Note: the PDK is modified. The flow below ran on ASAP7 with modified .lib files, in which the cells' delays, pin capacitances and power were randomly rescaled. The results are therefore not those of the original ASAP7. The other PDK files (.lef, .gds, wire RC) are unchanged.

**config.mk**
```make
export PLATFORM = asap7
export DESIGN_NAME = set_assoc_cache_ctrl
export DESIGN_NICKNAME = d
export VERILOG_FILES = /design/src/rtl/cache_pkg.sv /design/src/rtl/lru_tracker.sv /design/src/rtl/set_assoc_cache_ctrl.sv
export SDC_FILE = /design/constraint.sdc
export NUM_CORES = 2
export LEC_CHECK = 0
export BUFFER_PORTS_ARGS = -buffer_cell BUFx2_ASAP7_75t_R
export CORE_ASPECT_RATIO = 0.75
export CORE_MARGIN = 2
export CORE_UTILIZATION = 33
export CORNER = TC
export CTS_CLUSTER_SIZE = 20
export DETAILED_ROUTE_END_ITERATION = 8
export PLACE_DENSITY = 0.61
export REMOVE_ABC_BUFFERS = 1
export SETUP_SLACK_MARGIN = 5.0
export SYNTH_ARGS = -nofsm -noshare
export SYNTH_HDL_FRONTEND = slang
export SYNTH_HIERARCHICAL = 1
export SYNTH_MINIMUM_KEEP_SIZE = 0
export SYNTH_SLANG_ARGS = --single-unit
export TC_NLDM_LIB_FILES = /design/modified/asap7sc7p5t_AO_RVT_TT_nldm_211120.lib /design/modified/asap7sc7p5t_INVBUF_RVT_TT_nldm_220122.lib /design/modified/asap7sc7p5t_OA_RVT_TT_nldm_211120.lib /design/modified/asap7sc7p5t_SIMPLE_RVT_TT_nldm_211120.lib /design/modified/asap7sc7p5t_SEQ_RVT_TT_nldm_220123.lib
```
**constraint.sdc**
```tcl
# times in ps, capacitances in fF
create_clock -name clk -period 1200 [get_ports clk]
set_input_delay 120 -clock clk [delete_from_list [all_inputs] [get_ports clk]]
set_output_delay 120 -clock clk [all_outputs]
set_load 0.5 [all_outputs]
```
**src/rtl/cache_pkg.sv**
```systemverilog
// Shared definitions for the set-associative cache controller.
//   state_t      controller FSM states
//   OFFSET_W / INDEX_W / TAG_W  address split for the default geometry
//   tag_entry_t  per-way tag store entry {valid, dirty, tag}
// The tag field is sized to the full default address width and holds the tag
// right-aligned, so one entry type serves any geometry with ADDR_W <= 32.
package cache_pkg;

  localparam int unsigned WAYS_DEF       = 4;
  localparam int unsigned SETS_DEF       = 8;
  localparam int unsigned LINE_BYTES_DEF = 8;
  localparam int unsigned ADDR_W_DEF     = 32;
  localparam int unsigned DATA_W_DEF     = 8;

  localparam int unsigned OFFSET_W = $clog2(LINE_BYTES_DEF);
  localparam int unsigned INDEX_W  = $clog2(SETS_DEF);
  localparam int unsigned TAG_W    = ADDR_W_DEF - INDEX_W - OFFSET_W;
  localparam int unsigned TAG_E_W  = ADDR_W_DEF;

  typedef enum logic [2:0] {
    IDLE,
    LOOKUP,
    WB,
    FILL,
    RESP
  } state_t;

  typedef struct packed {
    logic               valid;
    logic               dirty;
    logic [TAG_E_W-1:0] tag;
  } tag_entry_t;

endpackage

```
**src/rtl/lru_tracker.sv**
```systemverilog
// True-LRU bookkeeping, one age per way per set (0 = MRU, WAYS-1 = LRU).
// Ports:
//   clk, rst_n  clock, asynchronous active-low reset (way i gets age i)
//   set         set being accessed
//   way         way being touched
//   touch       make 'way' MRU in 'set'; younger ways age by one
//   lru_way     least recently used way of 'set' (combinational)
module lru_tracker
  import cache_pkg::*;
#(
  parameter int unsigned WAYS = WAYS_DEF,
  parameter int unsigned SETS = SETS_DEF
) (
  input  logic                    clk,
  input  logic                    rst_n,
  input  logic [$clog2(SETS)-1:0] set,
  input  logic [$clog2(WAYS)-1:0] way,
  input  logic                    touch,
  output logic [$clog2(WAYS)-1:0] lru_way
);

  localparam int unsigned WW = $clog2(WAYS);

  logic [WW-1:0] age [SETS][WAYS];

  always_ff @(posedge clk or negedge rst_n) begin
    if (!rst_n) begin
      for (int unsigned s = 0; s < SETS; s++) begin
        for (int unsigned w = 0; w < WAYS; w++) begin
          age[s][w] <= WW'(w);
        end
      end
    end else if (touch) begin
      for (int unsigned w = 0; w < WAYS; w++) begin
        if (WW'(w) == way) begin
          age[set][w] <= '0;
        end else if (age[set][w] < age[set][way]) begin
          age[set][w] <= age[set][w] + 1'b1;
        end
      end
    end
  end

  always_comb begin
    lru_way = '0;
    for (int unsigned w = 0; w < WAYS; w++) begin
      if (age[set][w] == WW'(WAYS - 1)) begin
        lru_way = WW'(w);
      end
    end
  end

endmodule

```
**src/rtl/set_assoc_cache_ctrl.sv**
```systemverilog
// N-way set-associative, write-back, write-allocate byte cache controller.
// Ports:
//   clk, rst_n                      clock, asynchronous active-low reset
//   req_valid/req_ready             core request handshake (ready only in IDLE)
//   req_addr/req_write/req_wdata    request address, store flag, store byte
//   resp_valid/resp_rdata           one-cycle completion pulse and byte
//   mem_req_valid/ready/write       memory beat handshake, 1 = writeback beat
//   mem_req_addr/mem_req_wdata      beat address and writeback byte
//   mem_resp_valid/mem_resp_rdata   refill byte return
// Optional: define CACHE_STATS_EN to add saturating stat_hits, stat_misses,
// stat_writebacks counters.
module set_assoc_cache_ctrl
  import cache_pkg::*;
#(
  parameter int unsigned WAYS       = WAYS_DEF,
  parameter int unsigned SETS       = SETS_DEF,
  parameter int unsigned LINE_BYTES = LINE_BYTES_DEF,
  parameter int unsigned ADDR_W     = ADDR_W_DEF,
  parameter int unsigned DATA_W     = DATA_W_DEF
) (
  input  logic              clk,
  input  logic              rst_n,
  input  logic              req_valid,
  output logic              req_ready,
  input  logic [ADDR_W-1:0] req_addr,
  input  logic              req_write,
  input  logic [DATA_W-1:0] req_wdata,
  output logic              resp_valid,
  output logic [DATA_W-1:0] resp_rdata,
  output logic              mem_req_valid,
  input  logic              mem_req_ready,
  output logic              mem_req_write,
  output logic [ADDR_W-1:0] mem_req_addr,
  output logic [DATA_W-1:0] mem_req_wdata,
  input  logic              mem_resp_valid,
  input  logic [DATA_W-1:0] mem_resp_rdata
`ifdef CACHE_STATS_EN
  ,
  output logic [31:0]       stat_hits,
  output logic [31:0]       stat_misses,
  output logic [31:0]       stat_writebacks
`endif
);

  localparam int unsigned OW = $clog2(LINE_BYTES);
  localparam int unsigned IW = $clog2(SETS);
  localparam int unsigned TW = ADDR_W - IW - OW;
  localparam int unsigned WW = $clog2(WAYS);

  state_t            state;
  logic [ADDR_W-1:0] addr_q;
  logic              write_q;
  logic [DATA_W-1:0] wdata_q;
  logic [WW-1:0]     way_q;
  logic [OW-1:0]     beat;
  logic              fill_wait;

  tag_entry_t        tags [SETS][WAYS];
  logic [DATA_W-1:0] data [SETS][WAYS][LINE_BYTES];

  logic [IW-1:0]      idx;
  logic [OW-1:0]      off;
  logic [TW-1:0]      tag_q;
  logic [TAG_E_W-1:0] tag_ext;
  logic [TW-1:0]      old_tag;
  logic [OW-1:0]      beat_nxt;

  assign idx      = addr_q[OW +: IW];
  assign off      = addr_q[OW-1:0];
  assign tag_q    = addr_q[ADDR_W-1 -: TW];
  assign tag_ext  = TAG_E_W'(tag_q);
  assign old_tag  = tags[idx][way_q].tag[TW-1:0];
  assign beat_nxt = beat + 1'b1;

  logic          hit;
  logic [WW-1:0] hit_way;
  logic          inv_found;
  logic [WW-1:0] inv_way;
  logic [WW-1:0] lru_way;
  logic [WW-1:0] victim;

  always_comb begin
    hit       = 1'b0;
    hit_way   = '0;
    inv_found = 1'b0;
    inv_way   = '0;
    for (int unsigned w = 0; w < WAYS; w++) begin
      if (tags[idx][w].valid && (tags[idx][w].tag == tag_ext) && !hit) begin
        hit     = 1'b1;
        hit_way = WW'(w);
      end
      if (!tags[idx][w].valid && !inv_found) begin
        inv_found = 1'b1;
        inv_way   = WW'(w);
      end
    end
    victim = inv_found ? inv_way : lru_way;
  end

  // Hits and fills both pass through RESP, so touching there covers both.
  lru_tracker #(
    .WAYS (WAYS),
    .SETS (SETS)
  ) u_lru (
    .clk     (clk),
    .rst_n   (rst_n),
    .set     (idx),
    .way     (way_q),
    .touch   (state == RESP),
    .lru_way (lru_way)
  );

  // Data array kept out of the reset domain so it can map onto RAM.
  logic fill_we;
  logic store_we;
  assign fill_we  = (state == FILL) && fill_wait && mem_resp_valid;
  assign store_we = (state == RESP) && write_q;

  always_ff @(posedge clk) begin
    if (fill_we) begin
      data[idx][way_q][beat] <= mem_resp_rdata;
    end else if (store_we) begin
      data[idx][way_q][off] <= wdata_q;
    end
  end

  always_ff @(posedge clk or negedge rst_n) begin
    if (!rst_n) begin
      state         <= IDLE;
      req_ready     <= 1'b0;
      resp_valid    <= 1'b0;
      resp_rdata    <= '0;
      mem_req_valid <= 1'b0;
      mem_req_write <= 1'b0;
      mem_req_addr  <= '0;
      mem_req_wdata <= '0;
      addr_q        <= '0;
      write_q       <= 1'b0;
      wdata_q       <= '0;
      way_q         <= '0;
      beat          <= '0;
      fill_wait     <= 1'b0;
      for (int unsigned s = 0; s < SETS; s++) begin
        for (int unsigned w = 0; w < WAYS; w++) begin
          tags[s][w] <= '0;
        end
      end
`ifdef CACHE_STATS_EN
      stat_hits       <= '0;
      stat_misses     <= '0;
      stat_writebacks <= '0;
`endif
    end else begin
      resp_valid <= 1'b0;
      case (state)
        IDLE: begin
          req_ready <= 1'b1;
          if (req_valid && req_ready) begin
            addr_q    <= req_addr;
            write_q   <= req_write;
            wdata_q   <= req_wdata;
            req_ready <= 1'b0;
            state     <= LOOKUP;
          end
        end
        LOOKUP: begin
          beat      <= '0;
          fill_wait <= 1'b0;
          if (hit) begin
            way_q <= hit_way;
            state <= RESP;
`ifdef CACHE_STATS_EN
            if (stat_hits != '1) stat_hits <= stat_hits + 1'b1;
`endif
          end else begin
            way_q         <= victim;
            mem_req_valid <= 1'b1;
`ifdef CACHE_STATS_EN
            if (stat_misses != '1) stat_misses <= stat_misses + 1'b1;
`endif
            if (tags[idx][victim].valid && tags[idx][victim].dirty) begin
              state         <= WB;
              mem_req_write <= 1'b1;
              mem_req_addr  <= {tags[idx][victim].tag[TW-1:0], idx, OW'(0)};
              mem_req_wdata <= data[idx][victim][0];
`ifdef CACHE_STATS_EN
              if (stat_writebacks != '1) stat_writebacks <= stat_writebacks + 1'b1;
`endif
            end else begin
              state         <= FILL;
              mem_req_write <= 1'b0;
              mem_req_addr  <= {tag_q, idx, OW'(0)};
              mem_req_wdata <= '0;
            end
          end
        end
        WB: begin
          if (mem_req_ready) begin
            if (beat == OW'(LINE_BYTES - 1)) begin
              // Last writeback beat accepted: first refill read goes out next.
              state         <= FILL;
              beat          <= '0;
              fill_wait     <= 1'b0;
              mem_req_write <= 1'b0;
              mem_req_addr  <= {tag_q, idx, OW'(0)};
              mem_req_wdata <= '0;
            end else begin
              beat          <= beat_nxt;
              mem_req_addr  <= {old_tag, idx, beat_nxt};
              mem_req_wdata <= data[idx][way_q][beat_nxt];
            end
          end
        end
        FILL: begin
          if (!fill_wait) begin
            if (mem_req_ready) begin
              mem_req_valid <= 1'b0;
              fill_wait     <= 1'b1;
            end
          end else if (mem_resp_valid) begin
            fill_wait <= 1'b0;
            if (beat == OW'(LINE_BYTES - 1)) begin
              tags[idx][way_q] <= '{valid: 1'b1, dirty: 1'b0, tag: tag_ext};
              state            <= RESP;
            end else begin
              beat          <= beat_nxt;
              mem_req_valid <= 1'b1;
              mem_req_addr  <= {tag_q, idx, beat_nxt};
            end
          end
        end
        RESP: begin
          resp_valid <= 1'b1;
          resp_rdata <= write_q ? wdata_q : data[idx][way_q][off];
          if (write_q) begin
            tags[idx][way_q].dirty <= 1'b1;
          end
          req_ready <= 1'b1;
          state     <= IDLE;
        end
        default: state <= IDLE;
      endcase
    end
  end

endmodule

```
**asap7_excerpts/config.mk**
```make
# From asap7/config.mk (excerpt)
# The design's config.mk overrides what is set with ?=.
export DONT_USE_CELLS          = *x1p*_ASAP7* *xp*_ASAP7*
export DONT_USE_CELLS          += SDF* ICG*
export MIN_ROUTING_LAYER       ?= M2
export MIN_CLK_ROUTING_LAYER   ?= M4
export MAX_ROUTING_LAYER       ?= M7
```
**asap7_excerpts/tech.lef**
```lef
# From asap7/lef/asap7_tech_1x_201209.lef (excerpt)
LAYER M1
  TYPE ROUTING ;
  DIRECTION VERTICAL ;
  PITCH 0.036 ;
  WIDTH 0.018 ;
END M1
LAYER M2
  TYPE ROUTING ;
  DIRECTION HORIZONTAL ;
  WIDTH 0.018 ;
  PITCH 0.045 0.036 ;
END M2
LAYER M3
  TYPE ROUTING ;
  DIRECTION VERTICAL ;
  PITCH 0.036 ;
  WIDTH 0.018 ;
END M3
LAYER M4
  TYPE ROUTING ;
  DIRECTION HORIZONTAL ;
  PITCH 0.048 ;
  WIDTH 0.024 ;
END M4
LAYER M5
  TYPE ROUTING ;
  DIRECTION VERTICAL ;
  PITCH 0.048 ;
  WIDTH 0.024 ;
END M5
LAYER M6
  TYPE ROUTING ;
  DIRECTION HORIZONTAL ;
  PITCH 0.064 ;
  WIDTH 0.032 ;
END M6
LAYER M7
  TYPE ROUTING ;
  DIRECTION VERTICAL ;
  PITCH 0.064 ;
  WIDTH 0.032 ;
  TYPE ROUTING ;
  DIRECTION VERTICAL ;
END M7
# From asap7/lef/asap7sc7p5t_28_R_1x_220121a.lef (excerpt)
SITE asap7sc7p5t
  CLASS CORE ;
  SIZE 0.054 BY 0.270 ;
END asap7sc7p5t
```
**asap7_excerpts/setRC.tcl**
```tcl
# From asap7/setRC.tcl (excerpt)
# Resistance in kohm and capacitance in fF, per um of wire. Final timing uses extracted values instead.
set_layer_rc -layer M2 -resistance 4.62311E-02 -capacitance 1.84542E-01
set_layer_rc -layer M3 -resistance 3.63251E-02 -capacitance 1.53955E-01
set_layer_rc -layer M4 -resistance 2.03083E-02 -capacitance 1.89434E-01
set_layer_rc -layer M5 -resistance 1.93005E-02 -capacitance 1.71593E-01
set_layer_rc -layer M6 -resistance 1.18619E-02 -capacitance 1.76146E-01
set_layer_rc -layer M7 -resistance 1.25311E-02 -capacitance 1.47030E-01
set_wire_rc -signal -resistance 3.23151E-02 -capacitance 1.73323E-01
set_wire_rc -clock -resistance 5.13971E-02 -capacitance 1.44549E-01
```
**asap7_excerpts/modified/cells.lib**
```liberty
/* modified .lib (not the original values) */
/* An excerpt, not the whole library; the values are the modified ones that the flow read. Cells:
   for some kinds of gate, the type with the most total area after synthesis. It also covers part of
   the worst setup path after layout. Delay tables are given for some arcs of that path, cut to the
   rows and columns near its slews and loads. Of an arc's conditions, only those that set its delay
   on the path are kept. Further tables are examples, with their first few index points only. Units
   and nominal conditions, the same in each file, are given once. Everything else is left out. */
/* /design/modified/asap7sc7p5t_AO_RVT_TT_nldm_211120.lib (modified) */
library (asap7sc7p5t_AO_RVT_TT_nldm_211120) {
  delay_model : table_lookup;
  capacitive_load_unit (1,ff);
  leakage_power_unit : "1pW";
  time_unit : "1ps";
  voltage_unit : "1V";
  input_threshold_pct_fall : 50;
  input_threshold_pct_rise : 50;
  nom_voltage : 0.7;
  output_threshold_pct_fall : 50;
  output_threshold_pct_rise : 50;
  slew_lower_threshold_pct_fall : 10;
  slew_lower_threshold_pct_rise : 10;
  slew_upper_threshold_pct_fall : 90;
  slew_upper_threshold_pct_rise : 90;
  lu_table_template (delay_template_7x7_x1) {
    variable_1 : input_net_transition;
    variable_2 : total_output_net_capacitance;
  }
  cell (AO21x1_ASAP7_75t_R) {
    area : 0.08748;
    leakage_power () {
      value : 127.4;
    }
    pin (Y) {
      direction : output;
      function : "(A1 * A2) + (B)";
      max_capacitance : 46.08;
    }
    pin (A1) {
      direction : input;
      capacitance : 0.67835;
      rise_capacitance : 0.67835;
      fall_capacitance : 0.667924;
    }
    pin (A2) {
      direction : input;
      capacitance : 0.695424;
      rise_capacitance : 0.695424;
      fall_capacitance : 0.694924;
    }
    pin (B) {
      direction : input;
      capacitance : 0.696299;
      rise_capacitance : 0.688702;
      fall_capacitance : 0.696299;
    }
  }
  cell (AO221x1_ASAP7_75t_R) {
    area : 0.1458;
    pin (Y) {
      direction : output;
      function : "(A1 * A2) + (B1 * B2) + (C)";
      max_capacitance : 46.08;
      timing () {
        related_pin : "A2";
        timing_sense : positive_unate;
        timing_type : combinational;
        when : "(A1 * B1 * !B2 * !C)";
        cell_fall (delay_template_7x7_x1) {
          index_1 ("20, 40, 80");
          index_2 ("0.72, 1.44");
          values ( \
            "55.3728, 61.4184", \
            "61.8984, 67.9651", \
            "71.5015, 77.8502" \
          );
        }
      }
    }
    pin (A1) {
      direction : input;
      capacitance : 0.57573;
      rise_capacitance : 0.567204;
      fall_capacitance : 0.57573;
    }
    pin (A2) {
      direction : input;
      capacitance : 0.533879;
      rise_capacitance : 0.531178;
      fall_capacitance : 0.533879;
    }
    pin (B1) {
      direction : input;
      capacitance : 0.63176;
      rise_capacitance : 0.631527;
      fall_capacitance : 0.63176;
    }
    pin (B2) {
      direction : input;
      capacitance : 0.591644;
      rise_capacitance : 0.591644;
      fall_capacitance : 0.584874;
    }
    pin (C) {
      direction : input;
      capacitance : 0.587623;
      rise_capacitance : 0.579807;
      fall_capacitance : 0.587623;
    }
  }
}
/* /design/modified/asap7sc7p5t_INVBUF_RVT_TT_nldm_220122.lib (modified) */
library (asap7sc7p5t_INVBUF_RVT_TT_nldm_211120) {
  lu_table_template (delay_template_7x7_x1) {
    variable_1 : input_net_transition;
    variable_2 : total_output_net_capacitance;
  }
  cell (BUFx2_ASAP7_75t_R) {
    area : 0.0729;
    leakage_power () {
      value : 190.996;
    }
    pin (Y) {
      direction : output;
      function : "A";
      max_capacitance : 92.16;
    }
    pin (A) {
      direction : input;
      capacitance : 0.635792;
      rise_capacitance : 0.635792;
      fall_capacitance : 0.635734;
    }
  }
  cell (BUFx6f_ASAP7_75t_R) {
    area : 0.1458;
    pin (Y) {
      direction : output;
      function : "A";
      max_capacitance : 184.32;
      timing () {
        related_pin : "A";
        timing_sense : positive_unate;
        timing_type : combinational;
        cell_fall (delay_template_7x7_x1) {
          index_1 ("20, 40");
          index_2 ("5.76, 11.52, 23.04");
          values ( \
            "28.4095, 32.9685, 41.0822", \
            "35.8188, 40.5362, 48.7164" \
          );
        }
      }
    }
    pin (A) {
      direction : input;
      capacitance : 1.43142;
      rise_capacitance : 1.43001;
      fall_capacitance : 1.43142;
    }
  }
  cell (INVx1_ASAP7_75t_R) {
    area : 0.04374;
    leakage_power () {
      value : 65.9949;
    }
    pin (Y) {
      direction : output;
      function : "!A";
      max_capacitance : 46.08;
    }
    pin (A) {
      direction : input;
      capacitance : 0.762511;
      rise_capacitance : 0.762511;
      fall_capacitance : 0.762166;
    }
  }
  cell (INVx8_ASAP7_75t_R) {
    area : 0.1458;
    pin (Y) {
      direction : output;
      function : "!A";
      max_capacitance : 368.64;
      timing () {
        related_pin : "A";
        timing_sense : negative_unate;
        timing_type : combinational;
        cell_rise (delay_template_7x7_x1) {
          index_1 ("40, 80");
          index_2 ("11.52, 23.04");
          values ( \
            "31.4767, 43.6208", \
            "42.4438, 59.4937" \
          );
        }
      }
    }
    pin (A) {
      direction : input;
      capacitance : 5.671;
      rise_capacitance : 5.671;
      fall_capacitance : 5.66768;
    }
  }
}
/* /design/modified/asap7sc7p5t_OA_RVT_TT_nldm_211120.lib (modified) */
library (asap7sc7p5t_OA_RVT_TT_nldm_211120) {
  lu_table_template (delay_template_7x7_x1) {
    variable_1 : input_net_transition;
    variable_2 : total_output_net_capacitance;
  }
  power_lut_template (power_template_7x7_x1) {
    variable_1 : input_transition_time;
    variable_2 : total_output_net_capacitance;
  }
  cell (OA21x2_ASAP7_75t_R) {
    area : 0.10206;
    leakage_power () {
      value : 120.919;
    }
    pin (Y) {
      direction : output;
      function : "(A1 * B) + (A2 * B)";
      max_capacitance : 92.16;
      timing () {
        related_pin : "A2";
        timing_sense : positive_unate;
        timing_type : combinational;
        cell_fall (delay_template_7x7_x1) {
          index_1 ("20, 40, 80");
          index_2 ("1.44, 2.88, 5.76");
          values ( \
            "55.1136, 61.8669, 73.0608", \
            "66.8499, 73.6421, 84.8835", \
            "83.7117, 90.9221, 102.559" \
          );
        }
      }
      internal_power () {
        related_pin : "B";
        when : "(!A1 * A2)";
        rise_power (power_template_7x7_x1) {
          index_1 ("5, 10");
          index_2 ("1.44, 2.88");
          values ( \
            "0.168199, 0.176327", \
            "0.164614, 0.172497" \
          );
        }
      }
    }
    pin (A1) {
      direction : input;
      capacitance : 0.676714;
      rise_capacitance : 0.667517;
      fall_capacitance : 0.676714;
    }
    pin (A2) {
      direction : input;
      capacitance : 0.713567;
      rise_capacitance : 0.712387;
      fall_capacitance : 0.713567;
    }
    pin (B) {
      direction : input;
      capacitance : 0.698638;
      rise_capacitance : 0.698638;
      fall_capacitance : 0.689435;
    }
  }
}
/* /design/modified/asap7sc7p5t_SIMPLE_RVT_TT_nldm_211120.lib (modified) */
library (asap7sc7p5t_SIMPLE_RVT_TT_nldm_211120) {
  lu_table_template (delay_template_7x7_x1) {
    variable_1 : input_net_transition;
    variable_2 : total_output_net_capacitance;
  }
  power_lut_template (power_template_7x7_x1) {
    variable_1 : input_transition_time;
    variable_2 : total_output_net_capacitance;
  }
  cell (AND2x2_ASAP7_75t_R) {
    area : 0.08748;
    leakage_power () {
      value : 106.348;
    }
    pin (Y) {
      direction : output;
      function : "(A * B)";
      max_capacitance : 92.16;
    }
    pin (A) {
      direction : input;
      capacitance : 0.526825;
      rise_capacitance : 0.526825;
      fall_capacitance : 0.512412;
    }
    pin (B) {
      direction : input;
      capacitance : 0.573691;
      rise_capacitance : 0.573367;
      fall_capacitance : 0.573691;
    }
  }
  cell (AND3x1_ASAP7_75t_R) {
    area : 0.08748;
    pin (Y) {
      direction : output;
      function : "(A * B * C)";
      max_capacitance : 46.08;
      timing () {
        related_pin : "C";
        timing_sense : positive_unate;
        timing_type : combinational;
        cell_fall (delay_template_7x7_x1) {
          index_1 ("20, 40");
          index_2 ("1.44, 2.88, 5.76");
          values ( \
            "37.3129, 45.265, 60.5296", \
            "46.3274, 54.4826, 69.797" \
          );
        }
      }
    }
    pin (A) {
      direction : input;
      capacitance : 0.642833;
      rise_capacitance : 0.642121;
      fall_capacitance : 0.642833;
    }
    pin (B) {
      direction : input;
      capacitance : 0.602786;
      rise_capacitance : 0.602786;
      fall_capacitance : 0.5898;
    }
    pin (C) {
      direction : input;
      capacitance : 0.601996;
      rise_capacitance : 0.601996;
      fall_capacitance : 0.587812;
    }
  }
  cell (MAJx2_ASAP7_75t_R) {
    area : 0.13122;
    leakage_power () {
      value : 149.447;
    }
    pin (Y) {
      direction : output;
      function : "(A * B) + (A * C) + (B * C)";
      max_capacitance : 92.16;
      timing () {
        related_pin : "A";
        timing_sense : positive_unate;
        timing_type : combinational;
        cell_rise (delay_template_7x7_x1) {
          index_1 ("5, 10, 20");
          index_2 ("1.44, 2.88");
          values ( \
            "39.4698, 46.4736", \
            "42.1565, 49.1464", \
            "48.0481, 55.0106" \
          );
        }
      }
    }
    pin (A) {
      direction : input;
      capacitance : 0.776903;
      rise_capacitance : 0.77643;
      fall_capacitance : 0.776903;
    }
    pin (B) {
      direction : input;
      capacitance : 1.46602;
      rise_capacitance : 1.4544;
      fall_capacitance : 1.46602;
    }
    pin (C) {
      direction : input;
      capacitance : 1.24671;
      rise_capacitance : 1.24671;
      fall_capacitance : 1.24563;
    }
  }
  cell (NAND2x1_ASAP7_75t_R) {
    area : 0.08748;
    leakage_power () {
      value : 91.2355;
    }
    pin (Y) {
      direction : output;
      function : "(!A) + (!B)";
      max_capacitance : 46.08;
      internal_power () {
        related_pin : "B";
        rise_power (power_template_7x7_x1) {
          index_1 ("5, 10, 20");
          index_2 ("0.72, 1.44, 2.88");
          values ( \
            "0.153177, 0.15927, 0.164205", \
            "0.147151, 0.151925, 0.157447", \
            "0.14119, 0.144822, 0.150324" \
          );
        }
      }
    }
    pin (A) {
      direction : input;
      capacitance : 0.910968;
      rise_capacitance : 0.910968;
      fall_capacitance : 0.877653;
    }
    pin (B) {
      direction : input;
      capacitance : 0.911105;
      rise_capacitance : 0.909736;
      fall_capacitance : 0.911105;
    }
  }
  cell (NAND2x2_ASAP7_75t_R) {
    area : 0.1458;
    pin (Y) {
      direction : output;
      function : "(!A) + (!B)";
      max_capacitance : 92.16;
      timing () {
        related_pin : "B";
        timing_sense : negative_unate;
        timing_type : combinational;
        cell_fall (delay_template_7x7_x1) {
          index_1 ("40, 80, 160, 320");
          index_2 ("2.88, 5.76, 11.52, 23.04");
          values ( \
            "19.4556, 26.6053, 37.5376, 56.3854", \
            "24.582, 34.3491, 49.3881, 71.7009", \
            "30.6506, 44.1242, 64.5531, 94.6311", \
            "36.5144, 54.7093, 82.8077, 124.433" \
          );
        }
      }
    }
    pin (A) {
      direction : input;
      capacitance : 1.76829;
      rise_capacitance : 1.76829;
      fall_capacitance : 1.69974;
    }
    pin (B) {
      direction : input;
      capacitance : 1.87636;
      rise_capacitance : 1.87509;
      fall_capacitance : 1.87636;
    }
  }
  cell (NOR2x1_ASAP7_75t_R) {
    area : 0.08748;
    leakage_power () {
      value : 56.6233;
    }
    pin (Y) {
      direction : output;
      function : "(!A * !B)";
      max_capacitance : 46.08;
      timing () {
        related_pin : "A";
        timing_sense : negative_unate;
        timing_type : combinational;
        cell_rise (delay_template_7x7_x1) {
          index_1 ("5, 10");
          index_2 ("0.72, 1.44");
          values ( \
            "10.8255, 14.098", \
            "12.5793, 15.8777" \
          );
        }
      }
    }
    pin (A) {
      direction : input;
      capacitance : 0.971319;
      rise_capacitance : 0.934831;
      fall_capacitance : 0.971319;
    }
    pin (B) {
      direction : input;
      capacitance : 0.986665;
      rise_capacitance : 0.986665;
      fall_capacitance : 0.984269;
    }
  }
  cell (OR3x1_ASAP7_75t_R) {
    area : 0.08748;
    leakage_power () {
      value : 71.1263;
    }
    pin (Y) {
      direction : output;
      function : "(A) + (B) + (C)";
      max_capacitance : 46.08;
      timing () {
        related_pin : "A";
        timing_sense : positive_unate;
        timing_type : combinational;
        cell_rise (delay_template_7x7_x1) {
          index_1 ("5, 10");
          index_2 ("0.72, 1.44");
          values ( \
            "16.4978, 20.2926", \
            "18.5757, 22.3633" \
          );
        }
      }
    }
    pin (A) {
      direction : input;
      capacitance : 0.615169;
      rise_capacitance : 0.615169;
      fall_capacitance : 0.612988;
    }
    pin (B) {
      direction : input;
      capacitance : 0.575184;
      rise_capacitance : 0.563413;
      fall_capacitance : 0.575184;
    }
    pin (C) {
      direction : input;
      capacitance : 0.575482;
      rise_capacitance : 0.562612;
      fall_capacitance : 0.575482;
    }
  }
  cell (TIEHIx1_ASAP7_75t_R) {
    area : 0.04374;
    leakage_power () {
      value : 1.2451;
    }
    pin (H) {
      direction : output;
      function : "1";
    }
  }
  cell (XNOR2x2_ASAP7_75t_R) {
    area : 0.16038;
    leakage_power () {
      value : 300.402;
    }
    pin (Y) {
      direction : output;
      function : "(A * B) + (!A * !B)";
      max_capacitance : 92.16;
      timing () {
        related_pin : "A";
        timing_sense : positive_unate;
        timing_type : combinational;
        when : "B";
        cell_rise (delay_template_7x7_x1) {
          index_1 ("5, 10");
          index_2 ("1.44, 2.88, 5.76");
          values ( \
            "31.5052, 36.8221, 45.953", \
            "33.1663, 38.4826, 47.6153" \
          );
        }
      }
    }
    pin (A) {
      direction : input;
      capacitance : 1.20609;
      rise_capacitance : 1.20081;
      fall_capacitance : 1.20609;
    }
    pin (B) {
      direction : input;
      capacitance : 1.16603;
      rise_capacitance : 1.16603;
      fall_capacitance : 1.03635;
    }
  }
}
/* /design/modified/asap7sc7p5t_SEQ_RVT_TT_nldm_220123.lib (modified) */
library (asap7sc7p5t_SEQ_RVT_TT_nldm_220123) {
  lu_table_template (delay_template_7x7) {
    variable_1 : input_net_transition;
    variable_2 : total_output_net_capacitance;
  }
  power_lut_template (passive_power_template_7x1) {
    variable_1 : input_transition_time;
  }
  cell (DFFASRHQNx1_ASAP7_75t_R) {
    area : 0.37908;
    pin (QN) {
      direction : output;
      function : "IQN";
      max_capacitance : 46.08;
      timing () {
        related_pin : "CLK";
        timing_sense : non_unate;
        timing_type : rising_edge;
        cell_fall (delay_template_7x7) {
          index_1 ("10, 20, 40");
          index_2 ("0.72, 1.44, 2.88");
          values ( \
            "98.8709, 109.54, 126.17", \
            "105.015, 115.687, 132.32", \
            "115.369, 126.054, 142.692" \
          );
        }
      }
    }
    pin (CLK) {
      direction : input;
      capacitance : 0.481415;
      rise_capacitance : 0.481415;
      fall_capacitance : 0.47954;
    }
    pin (D) {
      direction : input;
      capacitance : 0.584146;
      rise_capacitance : 0.584146;
      fall_capacitance : 0.581105;
    }
    pin (RESETN) {
      direction : input;
      capacitance : 0.769382;
      rise_capacitance : 0.769382;
      fall_capacitance : 0.766817;
    }
    pin (SETN) {
      direction : input;
      capacitance : 1.12263;
      rise_capacitance : 1.12033;
      fall_capacitance : 1.12263;
    }
    ff (IQN,IQNN) {
      clear : "!SETN";
      clocked_on : "CLK";
      next_state : "!D";
      preset : "!RESETN";
    }
  }
  cell (DFFHQNx1_ASAP7_75t_R) {
    area : 0.2916;
    leakage_power () {
      value : 243.521;
    }
    pin (QN) {
      direction : output;
      function : "IQN";
      max_capacitance : 46.08;
    }
    pin (CLK) {
      direction : input;
      capacitance : 0.493725;
      rise_capacitance : 0.493446;
      fall_capacitance : 0.493725;
      internal_power () {
        when : "(!D * !QN)";
        fall_power (passive_power_template_7x1) {
          index_1 ("5, 10, 20");
          values ( \
            "0.504977, 0.501956, 0.496765" \
          );
        }
      }
    }
    pin (D) {
      direction : input;
      capacitance : 0.581175;
      rise_capacitance : 0.581175;
      fall_capacitance : 0.577934;
    }
    ff (IQN,IQNN) {
      clocked_on : "CLK";
      next_state : "!D";
    }
  }
}
```
Results with the modified .lib:
Yosys cells after proc, flatten, opt, wreduce, memory -nomap -nowiden
Memories as Yosys holds them, arrays and structs flattened.
Cells that the tools add are included.
{ "word_totals": {"reg_bits": 1254, "latchBits": 0, "ram_bits": 2048, "rom_bits": 0, "input_bits": 54, "out_inout_bits": 52, "word_cells": 902, "memories": 1} }
{ "op_classes": {"add_sub_neg": 5, "mul": 0, "div": 0, "magnitude_cmp": 14, "n_eq_ne": 27, "shifts": 0, "muxes": 400, "n_bitwise": 270, "n_reduce_logical": 43} }
{ "memory_table": {"columns": ["memory", "depth", "word_bits", "read_ports", "rd_clocked_by_memory_dff", "wr", "line", "source"], "rows": [
  ["data", 8, 256, 1, 0, 1, "set_assoc_cache_ctrl.sv:59", "logic [DATA_W-1:0] data [SETS][WAYS][LINE_BYTES];"]
]} }
{ "ops": {"columns": ["op", "count"], "rows": [
  ["$mux W1088", 4],
  ["$bwmux W1088", 2],
  ["$pmux W1088 S2", 1],
  ["$mux W64", 17],
  ["$demux W136 S3", 2],
  ["$mux W136", 4],
  ["$mux W256", 2],
  ["$bmux W136 S3", 1],
  ["$mux W1", 285],
  ["$and A64 B64 Y64", 4],
  ["$bmux W64 S2", 2],
  ["$bwmux W64", 4],
  ["$demux W64 S2", 2],
  ["$not A64 Y64", 4],
  ["$or A1 B1 Y1", 256],
  ["$mux W32", 7],
  ["$demux W8 S3", 6],
  ["$bmux W34 S2", 2],
  ["$demux W34 S2", 2],
  ["$eq A32 B26 Y1", 4],
  ["$mux W8", 14],
  ["$mux W34", 3],
  ["$pmux W32 S3", 1],
  ["$bmux W8 S3", 3],
  ["41 further kinds", 127]
]} }

Logic depth before layout (Yosys ltp)
{ "logic_depth": {"depth_word": 22, "depth_mapped": 27, "depth_no_buf": 16} }

Cells and area by module
Netlist, hierarchy kept.
{ "modules_own_cells": {"columns": ["mod", "instances", "cells_per_inst", "area_each_um2"], "rows": [
  ["set_assoc_cache_ctrl", 1, 15389, 2166.530],
  ["lru_tracker", 1, 545, 70.130]
]} }

Worst setup path after synthesis
OpenSTA, ideal clock, no wires.
{ "synth_path": {"path_kind": "register to register", "startpoint": "register addr_q[5]", "endpoint": "register mem_req_addr[19]", "arrival_time_ps": 1298.9, "slack_ps": -143.3, "path_stages_with_launch": 24, "path_buffers": 8, "cell_sequence": "DFFASRHQNx1 INVx2 BUFx2 BUFx2 BUFx2 BUFx2 BUFx2 BUFx2 INVx3 AND2x2 OA211x2 OR3x2 OA211x2 AO21x1 AO21x1 AO21x1 AO221x1 AO21x1 BUFx2 BUFx2 AOI21x1 AOI21x1 AND3x1 AOI21x1"} }
{ "synth_via": {"word_cells_on_any_way": 62, "classes_between": "eq/ne (8); mux (32); bitwise (2); reduce/logical (20)"} }
{ "synth_rtl": {"columns": ["item", "line", "source"], "rows": [
  ["start: declaration", "set_assoc_cache_ctrl.sv:51", "logic [ADDR_W-1:0] addr_q;"],
  ["start signal: assignment", "set_assoc_cache_ctrl.sv:159", "addr_q <= req_addr;"],
  ["$not A3 Y4 (implied by the code) *", "lru_tracker.sv:47", "if (age[set][w] == WW'(WAYS - 1)) begin"],
  ["$bmux W8 S3 *", "lru_tracker.sv:47", null],
  ["$mux W8 *", null, null],
  ["$mux W8 (implied by the code) *", "lru_tracker.sv:47", null],
  ["$eq A2 B2 Y1", "lru_tracker.sv:47", null],
  ["$mux W1", "lru_tracker.sv:47", null],
  ["$mux W2", "lru_tracker.sv:47", null],
  ["$mux W2 *", "lru_tracker.sv:47", null],
  ["net lru_way[0]", "set_assoc_cache_ctrl.sv:79", "logic [WW-1:0] lru_way;"],
  ["$mux W2 *", "set_assoc_cache_ctrl.sv:97", "victim = inv_found ? inv_way : lru_way;"],
  ["$not A2 Y3 (implied by the code) *", "set_assoc_cache_ctrl.sv:181, set_assoc_cache_ctrl.sv:184", null],
  ["$bmux W34 S2 *", "set_assoc_cache_ctrl.sv:181, set_assoc_cache_ctrl.sv:184", null],
  ["$mux W34 (implied by the code) * (2 in series)", "set_assoc_cache_ctrl.sv:184", "mem_req_addr <= {tags[idx][victim].tag[TW-1:0], idx, OW'(0)};"],
  ["$logic_and A1 B1 Y1", "set_assoc_cache_ctrl.sv:181", "if (tags[idx][victim].valid && tags[idx][victim].dirty) begin"],
  ["$mux W32 *", "set_assoc_cache_ctrl.sv:181", null],
  ["$mux W32 *", "set_assoc_cache_ctrl.sv:169", "if (hit) begin"],
  ["$pmux W32 S3 *", "set_assoc_cache_ctrl.sv:155", "case (state)"],
  ["end signal: assignment", "set_assoc_cache_ctrl.sv:184", null],
  ["end signal: assignment", "set_assoc_cache_ctrl.sv:192", "mem_req_addr <= {tag_q, idx, OW'(0)};"],
  ["end signal: assignment", "set_assoc_cache_ctrl.sv:205", "mem_req_addr <= {tag_q, idx, OW'(0)};"],
  ["end: declaration", "set_assoc_cache_ctrl.sv:33", "output logic [ADDR_W-1:0] mem_req_addr,"]
]} }
Mark *: on every way through the listed nets, which the timed path passes. The rest lies on a longest branch. The select of a mux whose other input is x is not followed.
A chain may end at the register's enable or synchronous reset.

Final worst setup path
{ "layout_path": {"startpoint": "register addr_q[5]", "endpoint": "register mem_req_addr[6]"} }
Same word-level chain as after synthesis.

Use of the excerpt's cells after synthesis
{ "synth_cells_by_type": {"columns": ["cell", "count", "area_um2"], "rows": [
  ["DFFHQNx1", 2048, 597.197],
  ["DFFASRHQNx1", 1062, 402.583],
  ["OA21x2", 2998, 305.976],
  ["NAND2x1", 3428, 299.881],
  ["BUFx2", 1265, 92.218],
  ["AO21x1", 908, 79.432],
  ["AND2x2", 466, 40.766],
  ["NOR2x1", 411, 35.954],
  ["OR3x1", 287, 25.107],
  ["INVx1", 368, 16.096],
  ["AND3x1", 168, 14.697],
  ["AO221x1", 69, 10.060],
  ["XNOR2x2", 41, 6.576],
  ["BUFx6f", 10, 1.458],
  ["NAND2x2", 3, 0.437],
  ["MAJx2", 3, 0.394],
  ["TIEHIx1", 2, 0.087],
  ["types not in the excerpt (39)", 2397, 307.740],
  ["total", 15934, 2236.659]
]} }

Worst setup path after layout, arc by arc
With extracted wires. A load is pins plus wire; the timer also models wire resistance, so a delay can differ from the table's value at that load.
{ "layout_path_start": {"path_kind": "register to register", "launch_clk_at_ps": 174.7} }
{ "layout_arcs": {"columns": ["cell", "pins", "edge_in_out", "input_wire_delay_ps", "input_slew_ps", "output_load_fF", "cell_delay_ps", "out_arrival_ps"], "rows": [
  ["DFFASRHQNx1", "CLK to QN", "rise to fall", 0.0, 22.3, 2.06, 124.0, 298.7],
  ["BUFx4f", "A to Y", "fall to fall", 0.1, 60.0, 18.08, 56.2, 355.1],
  ["INVx8", "A to Y", "fall to rise", 1.8, 47.4, 21.11, 36.3, 393.1],
  ["NAND2x2", "B to Y", "rise to fall", 18.2, 86.1, 7.36, 38.9, 450.2],
  ["OA33x2", "A3 to Y", "fall to fall", 0.3, 50.9, 2.92, 111.4, 562.0],
  ["OA21x2", "B to Y", "fall to fall", 0.4, 45.4, 1.76, 58.9, 621.3],
  ["AND2x2", "B to Y", "fall to fall", 0.2, 25.3, 3.78, 49.4, 670.9],
  ["OA211x2", "A2 to Y", "fall to fall", 0.7, 32.3, 0.79, 74.3, 745.9],
  ["AO21x2", "B to Y", "fall to fall", 0.1, 25.6, 5.18, 64.1, 810.1],
  ["AO21x1", "B to Y", "fall to fall", 2.0, 43.3, 0.97, 51.3, 863.4],
  ["AO21x2", "A2 to Y", "fall to fall", 0.1, 21.0, 8.99, 71.3, 934.8],
  ["AO221x1", "A2 to Y", "fall to fall", 2.9, 65.9, 0.91, 69.8, 1007.4],
  ["AO21x2", "A1 to Y", "fall to fall", 0.1, 24.8, 1.56, 51.6, 1059.2],
  ["BUFx6f", "A to Y", "fall to fall", 0.1, 20.8, 14.32, 30.0, 1089.3],
  ["BUFx10", "A to Y", "fall to fall", 11.5, 45.1, 16.96, 46.7, 1147.5],
  ["AO21x1", "A2 to Y", "fall to fall", 7.1, 34.8, 0.84, 46.1, 1200.8],
  ["OA21x2", "A2 to Y", "fall to fall", 0.1, 20.9, 1.12, 54.1, 1254.9],
  ["AND3x1", "C to Y", "fall to fall", 0.2, 21.6, 1.60, 38.8, 1294.0],
  ["AOI21x1", "B to Y", "fall to rise", 0.2, 25.3, 0.63, 26.1, 1320.2]
]} }
{ "layout_capture": {"arrival_time_ps": 1320.2, "t_required_ps": 1330.8, "slack_ps": 10.5} }

Results with the modified .lib:
==> metrics.cfg <==
[synth]
ys_seq_area_share_pct = 44.7
async_reset_ff_share_pct = 34.1
yosys.area.top_type_share_pct = 26.7
syn_avg_cell_area_um2 = 0.140
synth_top_cells_by_area = DFFHQNx1 (27%), DFFASRHQNx1 (18%), OA21x2 (14%)
ys_warn_count = 33
postSynthCellCount = 15900
syn-cell-area_um2 = 2240
synth_ff_type = DFFHQNx1
synth_top_area_cell = DFFHQNx1
synth_cell_types = 56
yosys_register_bits = 3110

[die]
placementRows = 263
die_area_um2 = 7460
die_x_um = 99.1
die_y_um = 75.3
start_util_pct = 33.2
io_pins = 106
core_um2 = 6740

[power]
ir_drop_v = 0.00373
clkPwrFrac_pct = 20.8
power_density_nw_per_um2 = 4880
power.share.sequential_pct = 26.0
share_comb_of_total_power_pct = 53.2
power_w = 0.0116
p_sw_w = 0.00520
swShare_pct = 45.0
power.leakage_nw = 2090
power.internal_w = 0.00637

[timing]
fin_crit_ps = 1189
drv_slew = 0
finalCritPeriodShare_pct = 99.1
final.setup.worst_slack_ps = 10.5
finalHoldViolations = 0
tns_ps = 0
relSlewSlack_pct = 4.92
hold_ws_ps = 39.3
setup_violations = 0
fin_skew_ps = 28.1
rsz0062_at_grt = true
worst_slew_pin_slew_ps = 304
fmax_mhz = 841

[global_route]
grt_usage_pct = 10.9
grt-ovfl-total = 0
grt_pass1_vias = 134000
grt_max_degree = 87
grt_pass1_wl_um = 97400

[worst_setup_path]
end_kind = flip-flop
worstPathRequired_ps = 1331
critPathKind = flip-flop to flip-flop
crit_fanout = 15
cp-start-kind = flip-flop
arrival_ps = 1320

[layout]
fin_nets = 16700
seq_area_um2 = 1000
drive_above_1_share_pct = 37.0
fillers = 30200
most-common-layout-cells = NAND2x1 (3428), OA21x2 (2998), DFFHQNx1 (2048), DFFASRHQNx1 (1062), TIEHIx1 (1062)
syn_to_final_growth_pct = 6.01
multi_input_area_um2 = 1120
final_common_cell = NAND2x1
fin_util_pct = 35.2
num_antenna_cells = 0

[clock_tree]
clock_latency_ps = 187
cts-root-buf = BUFx24
htree_levels = 4
cts_inserted_buffers = 178
cts_buffer_depth = 4
cts_tree = done
clock_sinks = 3110
cts.reportedPaths.clkPinSlew_ps = 22

[drt]
dr.pass1.iters = 6
drc_errors = 0
vias_per_cell = 9.54
vias = 168000
ant_nets = 0
wirelength_um = 71700
detail_route.iter0.violations = 4046
wl_per_cell_um = 4.08

[place]
dpl.hpwl_um = 46900
dp_slack_ps = -40.2
io_buffers = 105
gp_congestion = 0.624

[outcome]
outcome = complete, no violations

[job]
drv_cap = 0

[hold_path]
min_path_type = input pin to asynchronous set/reset pin

-- timing repair --
item,4_1_cts,5_1_grt
endpoints found under the setup margin,20,33
cloned,1,1
hold endpoints to repair,428,0
pin swaps,1,1
hold buffers,168,0
resized for setup,4,8
setup buffers,1,1
-- synth_stat cells, types with 12 or more instances --
master,number
AOI21x1,141
AO222x2,12
OA33x2,120
XNOR2x2,41
BUFx3,76
OR4x1,149
BUFx2,1265
OA211x2,627
AO32x1,43
OR3x1,287
AO21x1,908
AO22x1,28
INVx1,368
NOR2x1,411
DFFHQNx1,2048
AO221x1,69
AND2x2,466
DFFASRHQNx1,1062
AO33x2,14
OA222x2,48
AND4x1,54
OAI21x1,68
OA21x2,2998
AO21x2,14
AND3x1,168
OR2x2,111
AOI211x1,19
NOR3x1,15
NAND2x1,3428
OA31x2,19
OA22x2,593
OAI22x1,170
-- critical path, stage by stage (launching register included) --
cell,delay (ps)
DFFASRHQNx1,124
BUFx4f,56
INVx8,36
NAND2x2,39
OA33x2,111
OA21x2,59
AND2x2,49
OA211x2,74
AO21x2,64
AO21x1,51
AO21x2,71
AO221x1,70
AO21x2,52
BUFx6f,30
BUFx10,47
AO21x1,46
OA21x2,54
AND3x1,39
AOI21x1,26
-- registers in the layout, summed over array words and instances, names as in the netlist, 2 cells and up --
| signal | flops |
|---|---|
| data | 2048 |
| mem_req_addr | 32 |
| way_q | 2 |
| addr_q | 32 |
| beat | 3 |
| tags | 896 |
| mem_req_wdata | 8 |
| u_lru/age | 64 |
| state | 3 |
| resp_rdata | 8 |
| wdata_q | 8 |
-- through the flow --
step / area, um2 / cells
after floorplan: 2180 / 15600
after global placement: 2270 / 17200
after detailed placement: 2270 / 17200
after CTS: 2370 / 17600
after global routing: 2370 / 17600
final: 2370 / 17600
-- cell families after synthesis --
family          share of synthesized area, %
simple gates                            20.3
fa+ha+maj                             0.0176
xor+xnor                               0.294
buf+inv                                 5.30
other cells                          0.00391
flops                                   44.7
compound gates                          29.4
-- per-layer routing --
metal  global-route usage, %  vias up  wire length, um
M4                      4.60     1145            11400
M7                    0.0461        -               34
M1                         -    55500                -
M5                      1.58       40             1660
M2                      27.7    97000            27400
M3                      19.8    14000            31100
M6                    0.0361       12               43
-- final timing paths --
check | slack, ps | from | depth (start not counted) | to
max | 11 | addr_q[5] | 18 | mem_req_addr[6]
max in group asynchronous | 742 | rst_n | 8 | tags[238]
min in group clk | 50 | req_addr[22] | 5 | addr_q[22]
min | 39 | rst_n | 5 | tags[585]
min reg2reg | 95 | tags[883] | 1 | tags[883]
max reg2reg | 11 | addr_q[5] | 18 | mem_req_addr[6]
-- final cells by class --
cell class                      count  area share (%)
Timing Repair inverter              1         0.00369
Tap cell                          923            1.14
Clock inverter                     10           0.148
Tie cell                         1062            1.96
Clock buffer                      215            3.45
Multi-Input combinational cell  11100            47.2
Sequential cell                  3110            42.2
Inverter                          374           0.732
Timing Repair Buffer              796            3.25
-- power by group through the flow --
stage,Sequential [W],Clock (W),Combinational [W]
6_report,0.00301,0.00240,0.00616
5_1_grt,0.00302,0.00249,0.00629
4_1_cts,0.00301,0.00240,0.00604
3_5_place_dp,0.00309,0,0.00598
3_3_place_gp,0.00310,0,0.00599
2_1_floorplan,0.00321,0,0.00333
(Power assumes the default switching activity.)
